===== config.mk =====
export PLATFORM = asap7
export DESIGN_NAME = cmp_vec_pipe_flat
export DESIGN_NICKNAME = d
export VERILOG_FILES = /design/src/rtl/cmp_pkg.sv /design/src/rtl/cmp_vec_pipe_if.sv /design/src/rtl/cmp_lane.sv /design/src/rtl/cmp_vec_pipe.sv /design/src/flat_wrapper.sv
export SDC_FILE = /design/constraint.sdc
export NUM_CORES = 1
export LEC_CHECK = 0
export BUFFER_PORTS_ARGS = -buffer_cell BUFx3_ASAP7_75t_R
export CAP_MARGIN = 5
export CORE_ASPECT_RATIO = 1.1
export CORE_MARGIN = 3
export CORE_UTILIZATION = 25
export CORNER = BC
export CTS_BUF_LIST = BUFx4_ASAP7_75t_R
export CTS_CLUSTER_DIAMETER = 40
export CTS_CLUSTER_SIZE = 28
export DETAILED_ROUTE_END_ITERATION = 16
export PLACE_DENSITY = 0.54
export SLEW_MARGIN = 40
export SYNTH_ARGS = -nofsm -noshare
export SYNTH_HDL_FRONTEND = slang
export SYNTH_HIERARCHICAL = 1
export SYNTH_MINIMUM_KEEP_SIZE = 0
export SYNTH_SLANG_ARGS = --single-unit
export TNS_END_PERCENT = 10

===== constraint.sdc =====
# times in ps, capacitances in fF
create_clock -name clk -period 530 [get_ports clk]
set_input_delay 79.5 -clock clk [delete_from_list [all_inputs] [get_ports clk]]
set_output_delay 79.5 -clock clk [all_outputs]
set_load 1 [all_outputs]

===== src/rtl/cmp_pkg.sv =====
// Shared types and helpers for the vector comparator pipeline.
package cmp_pkg;

  typedef enum logic [1:0] {
    CMP_GT = 2'b00,
    CMP_GE = 2'b01,
    CMP_EQ = 2'b10,
    CMP_LT = 2'b11
  } cmp_mode_e;

  // Width needed to hold a popcount of 0..lanes.
  function automatic int unsigned cnt_w(input int unsigned lanes);
    return $clog2(lanes + 1);
  endfunction

  function automatic logic apply_mode(input logic gt, input logic eq, input cmp_mode_e mode);
    logic r;
    r = 1'b0;
    unique case (mode)
      CMP_GT:  r = gt;
      CMP_GE:  r = gt | eq;
      CMP_EQ:  r = eq;
      CMP_LT:  r = ~gt & ~eq;
      default: r = 1'b0;
    endcase
    return r;
  endfunction

endpackage


===== src/rtl/cmp_vec_pipe_if.sv =====
// Valid/ready bus carrying operand beats in and flag/count results out.
interface cmp_vec_pipe_if
  import cmp_pkg::*;
#(
  parameter int unsigned W     = 3,
  parameter int unsigned LANES = 4
);
  localparam int unsigned CW = cnt_w(LANES);

  logic               in_valid;
  logic               in_ready;
  logic [LANES*W-1:0] in_a;
  logic [LANES*W-1:0] in_b;
  logic [1:0]         in_mode;
  logic               out_valid;
  logic               out_ready;
  logic [LANES-1:0]   out_flags;
  logic [CW-1:0]      out_count;

  modport master (
    output in_valid, in_a, in_b, in_mode, out_ready,
    input  in_ready, out_valid, out_flags, out_count
  );

  modport slave (
    input  in_valid, in_a, in_b, in_mode, out_ready,
    output in_ready, out_valid, out_flags, out_count
  );
endinterface


===== src/rtl/cmp_lane.sv =====
// Single-lane magnitude/equality compare, unsigned or two's complement.
module cmp_lane #(
  parameter int unsigned W      = 3,
  parameter bit          SIGNED = 1'b0
) (
  input  logic [W-1:0] a_i,
  input  logic [W-1:0] b_i,
  output logic         gt_o,
  output logic         eq_o
);

  if (SIGNED) begin : g_signed
    assign gt_o = $signed(a_i) > $signed(b_i);
  end else begin : g_unsigned
    assign gt_o = a_i > b_i;
  end

  assign eq_o = (a_i == b_i);

endmodule


===== src/rtl/cmp_vec_pipe.sv =====
// Two-stage LANES-wide comparator: stage 1 holds raw gt/eq, stage 2 holds
// mode-applied flags and their popcount.
module cmp_vec_pipe
  import cmp_pkg::*;
#(
  parameter int unsigned W      = 3,
  parameter int unsigned LANES  = 4,
  parameter bit          SIGNED = 1'b0
) (
  input logic           clk,
  input logic           rst_n,
  cmp_vec_pipe_if.slave bus
);

  localparam int unsigned CW = cnt_w(LANES);

  logic [LANES-1:0] gt_c;
  logic [LANES-1:0] eq_c;

  logic             v1_q;
  logic [LANES-1:0] gt1_q;
  logic [LANES-1:0] eq1_q;
  cmp_mode_e        mode1_q;

  logic             v2_q;
  logic [LANES-1:0] flags_q;
  logic [LANES-1:0] flags_d;
  logic [CW-1:0]    count_q;
  logic [CW-1:0]    count_d;

  logic             rdy1;
  logic             rdy2;

  for (genvar i = 0; i < LANES; i++) begin : g_lane
    cmp_lane #(
      .W      (W),
      .SIGNED (SIGNED)
    ) u_lane (
      .a_i  (bus.in_a[i*W +: W]),
      .b_i  (bus.in_b[i*W +: W]),
      .gt_o (gt_c[i]),
      .eq_o (eq_c[i])
    );
  end

  // A stage may advance when it is empty or the stage after it advances.
  assign rdy2         = !v2_q || bus.out_ready;
  assign rdy1         = !v1_q || rdy2;
  assign bus.in_ready = rdy1;

  always_comb begin
    flags_d = '0;
    count_d = '0;
    for (int unsigned i = 0; i < LANES; i++) begin
      flags_d[i] = apply_mode(gt1_q[i], eq1_q[i], mode1_q);
      count_d    = count_d + CW'(flags_d[i]);
    end
  end

  always_ff @(posedge clk or negedge rst_n) begin
    if (!rst_n) begin
      v1_q    <= 1'b0;
      gt1_q   <= '0;
      eq1_q   <= '0;
      mode1_q <= CMP_GT;
    end else if (rdy1) begin
      v1_q <= bus.in_valid;
      if (bus.in_valid) begin
        gt1_q   <= gt_c;
        eq1_q   <= eq_c;
        mode1_q <= cmp_mode_e'(bus.in_mode);
      end
    end
  end

  always_ff @(posedge clk or negedge rst_n) begin
    if (!rst_n) begin
      v2_q    <= 1'b0;
      flags_q <= '0;
      count_q <= '0;
    end else if (rdy2) begin
      v2_q <= v1_q;
      if (v1_q) begin
        flags_q <= flags_d;
        count_q <= count_d;
      end
    end
  end

  assign bus.out_valid = v2_q;
  assign bus.out_flags = flags_q;
  assign bus.out_count = count_q;

endmodule


===== src/flat_wrapper.sv =====
// flat-port wrapper written by rule: the top's interface ports become plain ports
module cmp_vec_pipe_flat import cmp_pkg::*;
#(
  parameter int unsigned W      = 3,
  parameter int unsigned LANES  = 4,
  parameter bit          SIGNED = 1'b0
)
  (clk, rst_n, bus_in_valid, bus_in_a, bus_in_b, bus_in_mode, bus_out_ready, bus_in_ready, bus_out_valid, bus_out_flags, bus_out_count);
  cmp_vec_pipe_if #(.W(W), .LANES(LANES)) bus_i ();
  input logic clk;
  input logic rst_n;
  input wire logic [$bits(bus_i.in_valid)-1:0] bus_in_valid;
  input wire logic [$bits(bus_i.in_a)-1:0] bus_in_a;
  input wire logic [$bits(bus_i.in_b)-1:0] bus_in_b;
  input wire logic [$bits(bus_i.in_mode)-1:0] bus_in_mode;
  input wire logic [$bits(bus_i.out_ready)-1:0] bus_out_ready;
  output wire logic [$bits(bus_i.in_ready)-1:0] bus_in_ready;
  output wire logic [$bits(bus_i.out_valid)-1:0] bus_out_valid;
  output wire logic [$bits(bus_i.out_flags)-1:0] bus_out_flags;
  output wire logic [$bits(bus_i.out_count)-1:0] bus_out_count;
  assign bus_i.in_valid = bus_in_valid;
  assign bus_i.in_a = bus_in_a;
  assign bus_i.in_b = bus_in_b;
  assign bus_i.in_mode = bus_in_mode;
  assign bus_i.out_ready = bus_out_ready;
  assign bus_in_ready = bus_i.in_ready;
  assign bus_out_valid = bus_i.out_valid;
  assign bus_out_flags = bus_i.out_flags;
  assign bus_out_count = bus_i.out_count;
  cmp_vec_pipe #(.W(W), .LANES(LANES), .SIGNED(SIGNED)) u_core (.clk(clk), .rst_n(rst_n), .bus(bus_i));
endmodule

==> results of run 1 <==
[routing by layer]
metal	up-vias	wire, um	track usage, %
M7	-	0	0
M6	0	0	0
M5	0	38	1.72
M4	20	74	2.18
M3	61	156	3.65
M2	706	135	4.08
M1	574	-	-
[cells in the mapped netlist, drive strengths merged]
library cell / number / area, um^2
AND3: 10 / 0.904
OA21: 5 / 0.510
FA: 1 / 0.204
AND2: 5 / 0.437
NOR2: 12 / 1.05
TIEHI: 1 / 0.0437
OAI22: 3 / 0.437
INV: 28 / 1.33
OR4: 2 / 0.219
XNOR2: 12 / 1.92
BUF: 4 / 0.394
OR3: 2 / 0.204
OAI21: 2 / 0.233
OA22: 4 / 0.583
NAND3: 1 / 0.160
AO21: 17 / 1.49
OR2: 2 / 0.175
NAND2: 7 / 0.612
AOI21: 1 / 0.117
OA211: 4 / 0.467
DFFASRHQN: 19 / 7.20
AO221: 4 / 0.642
XOR2: 1 / 0.160
[registers in the layout (all words and copies together) (netlist names)]
| register | cells |
|---|---|
| u_core/gt1_q | 4 |
| u_core/eq1_q | 4 |
| u_core/bus.out_valid | 1 |
| u_core/bus.out_flags | 4 |
| u_core/bus.out_count | 3 |
| u_core/v1_q | 1 |
| u_core/mode1_q | 2 |
[final cells by class]
class	count	area, um^2	share of cell area, %
Sequential cell	19	7.20	28.2
Tie cell	19	0.831	3.25
Inverter	28	1.33	5.19
Multi-Input combinational cell	95	10.5	41.2
Tap cell	66	1.92	7.53
Clock buffer	4	0.408	1.60
Timing Repair Buffer	38	3.32	13.0
[final timing paths]
check	slack (ps)	to	from	cells after the start
setup / recovery	276	u_core/bus.out_count[1]	u_core/mode1_q[1]	8
hold / removal	38	u_core/bus.out_count[2]	u_core/bus.out_count[2]	1
setup reg to reg	276	u_core/bus.out_count[1]	u_core/mode1_q[1]	8
hold reg to reg	38	u_core/bus.out_count[2]	u_core/bus.out_count[2]	1
max in group asynchronous	478	u_core/eq1_q[3]	rst_n	1
min in group asynchronous	43	u_core/bus.out_count[0]	rst_n	1
[logic make-up (layout without fill, tap and decap cells)]
logic type / after synthesis / count (layout) / share of synthesized area (%)
AND/OR/NAND/NOR: 41 / 41 / 19.3
AO/OA/AOI/OAI: 40 / 40 / 23.0
buffers and inverters: 32 / 70 / 8.83
flip-flops: 19 / 19 / 36.9
XOR/XNOR: 13 / 13 / 10.7
adder cells (fa/ha/maj): 1 / 1 / 1.05
other: 1 / 19 / 0.224
[through the flow]
stage / utilization (%) / setup WS (ps) / cells / power [mW]
final: 34.3 / 276 / 269 / 0.192
after global routing: 34.3 / 266 / 269 / 0.201
after CTS: 34.3 / 275 / 269 / 0.194
after detailed placement: 33.7 / 277 / 265 / 0.160
after global placement: 33.7 / 281 / 265 / 0.159
after floorplan: - / 301 / 165 / 0.136
[power groups by stage]
stage	Combinational (mW)	Clock [mW]	Sequential, mW
6_report	0.0858	0.0350	0.0712
5_1_grt	0.0915	0.0371	0.0724
4_1_cts	0.0872	0.0354	0.0715
3_5_place_dp	0.0871	0	0.0726
3_3_place_gp	0.0866	0	0.0726
2_1_floorplan	0.0652	0	0.0704
==> results.yml, run 1 <==
status:
  status: "completed"
synthesis:
  yosys_warnings: 37
  synth_area_per_cell_um2: 0.133
  syn_area_um2: 19.5
  syn_inst: 147
  synth-seq-area-share_pct: 36.9
  ys_seq_elements: 19
  synth_cell_types: 29
drt:
  wl_per_cell_um: 1.50
  viasPerCell: 5.06
  vias: 1361
  drtIter0Drc: 24
  drt_wl_total_um: 404
  drc: 0
  antenna_left: 0
  dr.pass1.iters: 2
die:
  rows: 33
  core-area_um2: 74.6
  fp.dieW_um: 14.4
  pin_count: 39
  start_util_pct: 26.1
  die_h_um: 15.3
  die-area_um2: 220
setup_path:
  worst_path_max_delay_cell: "DFFASRHQNx1"
  path_cells: "INVx4 -> NAND2x1 -> OAI22x1 -> AO21x1 -> FAx1 -> AND3x1 -> AOI21x1 -> AND3x2"
  cp.required_ps: 556
  start_kind: "flop"
  slowest_delay_ps: 63
  criticalPathCategory: "reg -> reg"
  cp-end-kind: "flop"
  path_delay_family: "flip-flops"
  worstPathArrival_ps: 280
  cp.buffers_inverters: 1
  path_max_fanout: 8
flow_run:
  drv_cap: 0
placement:
  routabilityCongestion: 0.510
  port_buffers: 38
  post_dp_cell_area_um2: 25.1
  dpl.hpwl_um: 346
clocking:
  clkTransAtPathRegs_ps: 17
  clockRootBuffer: "BUFx4"
  htreeDepth: 1
  numClockSinks: 19
  cts_resized: 0
  clock_latency_ps: 39
  cts_buffer_depth: 2
  cts_setup_buffers: 0
  cts_tree: "done"
  numCtsBuffers: 3
  postCtsHoldBufs: 0
power_and_ir_drop:
  combPwrFrac_pct: 44.7
  pwr-share-seq_pct: 37.1
  leakage_nw: 13.3
  switching_share_pct: 33.3
  power_frac_clock_pct: 18.2
  p_int_mw: 0.128
  p_per_area_nw_per_um2: 7520
  ir_worst_vdd_mv: 1.38
  p_switching_mw: 0.0639
sta:
  max-slew-margin-rel_pct: 79.0
  drv_slew: 0
  clock_skew_ps: 1.86
  max_freq_mhz: 3930
  rsz0062_at_grt: "false"
  tns_ps: 0
  finalCriticalPeriod_ps: 254
  setup_viol: 0
  hold_violations: 0
  tightest_slew_ps: 67.2
  holdWs_ps: 38.1
  finalCritPeriodShare_pct: 48.0
global_routing:
  grt_first_pass_wirelength_um: 654
  grtUsageTotal_pct: 2.31
  grt_pass1_vias: 1370
  grt_remaining_overflow: 0
  grt_max_degree: 21
cells_and_area:
  fillerInstances: 380
  area_delta_synth_final_pct: 31.0
  fin_area_um2: 25.5
  final_cell_mix: "38 x BUFx3, 23 x INVx1, 19 x DFFASRHQNx1, 19 x TIEHIx1, 17 x AO21x1"
  final_layout_size_suffix_gt1_share_pct: 43.8
  antenna_cells: 0
  final_nets: 235
  final_common_cell: "BUFx3"
hold_path:
  min_path_type: "reg -> reg"
(Power assumes the default switching activity.)
==> inputs of run 2 (changes only) <==
Clock period 530 ps to 264 ps, I/O delays scaled along.
==> run 2 against run 1 <==
Maximum frequency increased by 7.0%. Sequential share of layout area shrank 0.096 points. Sequential cell count is the same. Core utilization up 0.12 points. Power grew 100%. First-iteration DRC count is 46% higher. Clock skew up 0.062 ps. Clock power rose by 97%. Non-clock buffer count grew 1. Hold slack got worse by 36 ps. Count of clock-buffer cells in the layout did not move. Routed wire length is 2.7% lower. Largest cell class unchanged. Highest routed layer unchanged.
==> results.yml, run 2 (synthesis gave the netlist of run 1 again) <==
die:
  die_h_um: 15.3
  pin_count: 39
  core-area_um2: 74.6
  fp.dieW_um: 14.4
  start_util_pct: 26.1
  die-area_um2: 220
  rows: 33
setup_path:
  path_max_fanout: 8
  start_kind: "flop"
  path_cells: "INVx4 -> NAND2x1 -> OAI22x1 -> AO21x1 -> FAx1 -> AND3x1 -> AOI21x1 -> AND3x2"
  r2r_slack_ps: 26
  criticalPathCategory: "reg -> reg"
  cp-end-kind: "flop"
  worstPathArrival_ps: 263
  cp.required_ps: 289
  slowest_delay_ps: 54
  worst_path_max_delay_cell: "FAx1"
global_routing:
  m4_usage_pct: 2.18
  use_m3_pct: 3.64
  grt_remaining_overflow: 0
  grt_most_used_layer: "M2"
  grt_max_degree: 21
  use_m2_pct: 3.79
  grt_first_pass_wirelength_um: 640
  grtUsageTotal_pct: 2.23
  grt_pass1_vias: 1384
clocking:
  htreeDepth: 1
  numClockSinks: 19
  postCtsHoldBufs: 0
  cts_buffer_depth: 2
  cts_resized: 0
  clock_latency_ps: 38
  cts_tree: "done"
  clockRootBuffer: "BUFx4"
  numCtsBuffers: 3
  cts_setup_buffers: 0
  clkTransAtPathRegs_ps: 16
placement:
  routabilityCongestion: 0.513
  dpl.hpwl_um: 341
  port_buffers: 38
  dp_slack_ps: 29.4
  dpl.cell_count: 266
cells_and_area:
  multiInputGateArea_um2: 10.5
  final_layout_size_suffix_gt1_share_pct: 44.1
  fillerInstances: 389
  area_delta_synth_final_pct: 31.5
  stdcell_count: 270
  antenna_cells: 0
  final_nets: 236
  final_cell_mix: "39 x BUFx3, 23 x INVx1, 19 x DFFASRHQNx1, 19 x TIEHIx1, 17 x AO21x1"
  regArea_um2: 7.20
  final_common_cell: "BUFx3"
sta:
  tns_ps: 0
  drv_slew: 0
  finalCriticalPeriod_ps: 238
  setup_slack_ps: 26.4
  max_freq_mhz: 4210
  tightest_slew_ps: 70.6
  setup_viol: 0
  hold_violations: 0
  clock_skew_ps: 1.92
  finalCritPeriodShare_pct: 90.0
  holdWs_ps: 2.06
  max-slew-margin-rel_pct: 77.9
  rsz0062_at_grt: "false"
power_and_ir_drop:
  ir_worst_vdd_mv: 2.65
  p_per_area_nw_per_um2: 15000
  leakage_nw: 13.4
drt:
  dr.pass1.iters: 2
  antenna_left: 0
  wl_per_cell_um: 1.46
  drtIter0Drc: 35
  viasPerCell: 5.08
  wl_m2_um: 128
  wl_m3_um: 153
  vias: 1372
  drt_wl_total_um: 393
  drc: 0
  wl_m4_um: 76
hold_path:
  min_path_type: "in -> async"
status:
  status: "completed"
flow_run:
  drv_cap: 0
run 2: cell count changes in the layout (fill, tap and decap cells not counted), sizes merged:
cell | previous run | this run
BUF | 42 | 43
run 2: cell type report:
type / count / share of cell area (%)
multi-input cells: 95 / 41.1
flip-flops and latches: 19 / 28.1
repair buffers: 39 / 13.3
well taps: 66 / 7.51
inverters: 28 / 5.18
tie cells: 19 / 3.24
clock buffers: 4 / 1.59
run 2: worst paths after layout:
check                                        startpoint                      end  cells past startpoint
worst max-delay path                  u_core/mode1_q[1]  u_core/bus.out_count[1]                      8
worst min-delay path                              rst_n          u_core/gt1_q[1]                      1
worst max register to register        u_core/mode1_q[1]  u_core/bus.out_count[1]                      8
worst min register to register  u_core/bus.out_count[2]  u_core/bus.out_count[2]                      1
max in group asynchronous                         rst_n     u_core/bus.out_valid                      1
min in group clk                          bus_out_ready     u_core/bus.out_valid                      2
run 2: worst max-delay path, delay by kind of cell (launching register included):
family | cells | cell delay [ps]
compound gates | 3 | 43
fa+ha+maj | 1 | 54
buf+inv | 1 | 13
flops | 1 | 51
simple gates | 3 | 61
run 2: metrics by stage:
step                instance area [um^2]  power, mW  utilization, %
floorplan                           20.3      0.272               -
global placement                    25.2      0.321            33.8
detailed placement                  25.2      0.321            33.8
CTS                                 25.6      0.391            34.4
global route                        25.6      0.403            34.4
finish                              25.6      0.385            34.4
run 2: report_power, final:
group          leakage (nW)  internal [mW]  switching [mW]
Combinational          10.9          0.102          0.0728
Sequential             2.18          0.120          0.0212
Clock                 0.304         0.0362          0.0327
run 2: routing by layer:
metal / vias to the layer above / share of wire, %
M6: 0 / 0
M5: 0 / 8.9
M3: 66 / 39
M4: 18 / 19
M7: - / 0
M2: 712 / 33
M1: 576 / -
==> inputs of run 3 (changes only) <==
Settings changed: CORE_ASPECT_RATIO 1.1 to not set.
==> run 3 against run 2 <==
Sequential power is essentially flat. Cell count shrank 1.5%. Final area shrank 0.63%. Die area is essentially flat. Core utilization grew 0.20 points. Via count shrank 0.87%. Hold slack is essentially flat. Sequential share of layout area grew 0.18 points. Clock skew grew 0.71 ps. Register-to-register slack is essentially flat. Sequential cell count is the same. Maximum frequency is essentially flat. Critical path type unchanged. Largest cell class unchanged.
==> results.yml, run 3 (synthesis gave the netlist of run 1 again) <==
status:
  status: "completed"
global_routing:
  grtUsageTotal_pct: 2.16
  grt_pass1_vias: 1276
  grt_first_pass_wirelength_um: 612
  grt_remaining_overflow: 0
  grt_max_degree: 21
sta:
  drv_slew: 0
  hold_violations: 0
  max_freq_mhz: 4210
  finalCriticalPeriod_ps: 238
  tightest_slew_ps: 70.9
  clock_skew_ps: 2.64
  setup_viol: 0
  rsz0062_at_grt: "false"
  max-slew-margin-rel_pct: 77.8
  finalCritPeriodShare_pct: 90.0
  tns_ps: 0
  holdWs_ps: 2.03
drt:
  wl_per_cell_um: 1.47
  drtIter0Drc: 23
  drt_wl_total_um: 391
  wl_m4_um: 76
  wl_m3_um: 143
  viasPerCell: 5.11
  vias: 1360
  wl_m2_um: 138
  drc: 0
  antenna_left: 0
  dr.pass1.iters: 2
die:
  die_h_um: 14.8
  pin_count: 39
  rows: 31
  start_util_pct: 26.5
  fp.dieW_um: 14.8
  die-area_um2: 220
  core-area_um2: 73.7
cells_and_area:
  final_layout_size_suffix_gt1_share_pct: 44.1
  final_nets: 236
  area_delta_synth_final_pct: 30.7
  fillerInstances: 388
  final_common_cell: "BUFx3"
  antenna_cells: 0
  final_cell_mix: "39 x BUFx3, 23 x INVx1, 19 x DFFASRHQNx1, 19 x TIEHIx1, 17 x AO21x1"
setup_path:
  path_max_fanout: 8
  cp.buffers_inverters: 1
  path_delay_family: "simple AND/OR/NAND/NOR gates"
  worst_path_max_delay_cell: "FAx1"
  start_kind: "flop"
  cp.required_ps: 291
  path_cells: "INVx4 -> NAND2x1 -> OAI22x1 -> AO21x1 -> FAx1 -> AND3x1 -> AOI21x1 -> AND3x2"
  criticalPathCategory: "reg -> reg"
  cp-end-kind: "flop"
  worstPathArrival_ps: 265
  slowest_delay_ps: 54
flow_run:
  drv_cap: 0
clocking:
  cts_resized: 0
  htreeDepth: 1
  cts_setup_buffers: 0
  clockRootBuffer: "BUFx4"
  numCtsBuffers: 3
  cts_buffer_depth: 2
  numClockSinks: 19
  clock_latency_ps: 39
  postCtsHoldBufs: 0
  cts_tree: "done"
  clkTransAtPathRegs_ps: 17
power_and_ir_drop:
  p_int_mw: 0.250
  combPwrFrac_pct: 46.1
  pwr-share-seq_pct: 37.4
  p_switching_mw: 0.129
  leakage_nw: 13.3
  power_frac_clock_pct: 16.6
  p_per_area_nw_per_um2: 14900
  ir_worst_vdd_mv: 3.27
  switching_share_pct: 33.9
placement:
  routabilityCongestion: 0.496
  dpl.hpwl_um: 338
  port_buffers: 38
hold_path:
  min_path_type: "in -> async"
## run 3: cell types whose count changed in the layout (fill, tap and decap cells not counted)
cell   change
INVx2      +1
BUFx4      -1
## run 3: layer usage
layer  vias to the layer above  part of all wire [%]  track usage [%]
M2                         708                    35             3.86
M4                          19                    19             2.52
M3                          57                    37             3.18
M1                         576                     -                -
M5                           0                   8.2             1.37
M7                           -                     0                0
M6                           0                     0                0
## run 3: area by class of cell
cell class,count,area (um^2),share of cell area (%)
Tie cell,19,0.831,3.26
Sequential cell,19,7.20,28.3
Multi-Input combinational cell,95,10.5,41.3
Clock inverter,1,0.0583,0.229
Tap cell,62,1.81,7.10
Timing Repair Buffer,39,3.41,13.4
Clock buffer,3,0.306,1.20
Inverter,28,1.33,5.21
## run 3: final timing paths
path                                         startpoint  depth (start not counted)                       to  slack [ps]
worst max-delay path                  u_core/mode1_q[1]                          8  u_core/bus.out_count[1]          26
worst min-delay path                              rst_n                          1  u_core/bus.out_count[0]           2
worst max register to register        u_core/mode1_q[1]                          8  u_core/bus.out_count[1]          26
worst min register to register  u_core/bus.out_count[2]                          1  u_core/bus.out_count[2]          39
max in group asynchronous                         rst_n                          1          u_core/eq1_q[3]         252
min in group clk                          bus_out_ready                          2     u_core/bus.out_valid           6
## run 3: worst reg2reg max path, stage delays in order, from the launching register on
cell and delay (ps):
DFFASRHQNx1 51, INVx4 13, NAND2x1 20, OAI22x1 12, AO21x1 23, FAx1 55
AND3x1 22, AOI21x1 9, AND3x2 21
## run 3: metrics by stage
step                      util [%]  worst slack (ps)  area, um^2  cells  power [mW]
after floorplan                  -              35.5        20.3    165       0.272
after detailed placement      34.1              28.6        25.1    262       0.322
final                         34.6              26.4        25.5    266       0.379
after global routing          34.6              18.0        25.5    266       0.397
after CTS                     34.6              27.7        25.5    266       0.384
after global placement        34.1              31.5        25.1    262       0.321
## run 3: power groups by stage
| stage | combinational, mW | sequential (mW) | clock (mW) |
|---|---|---|---|
| finish | 0.175 | 0.142 | 0.0628 |
| global route | 0.186 | 0.143 | 0.0684 |
| CTS | 0.178 | 0.142 | 0.0650 |
| detailed placement | 0.177 | 0.144 | 0 |
| global placement | 0.176 | 0.144 | 0 |
| floorplan | 0.131 | 0.141 | 0 |
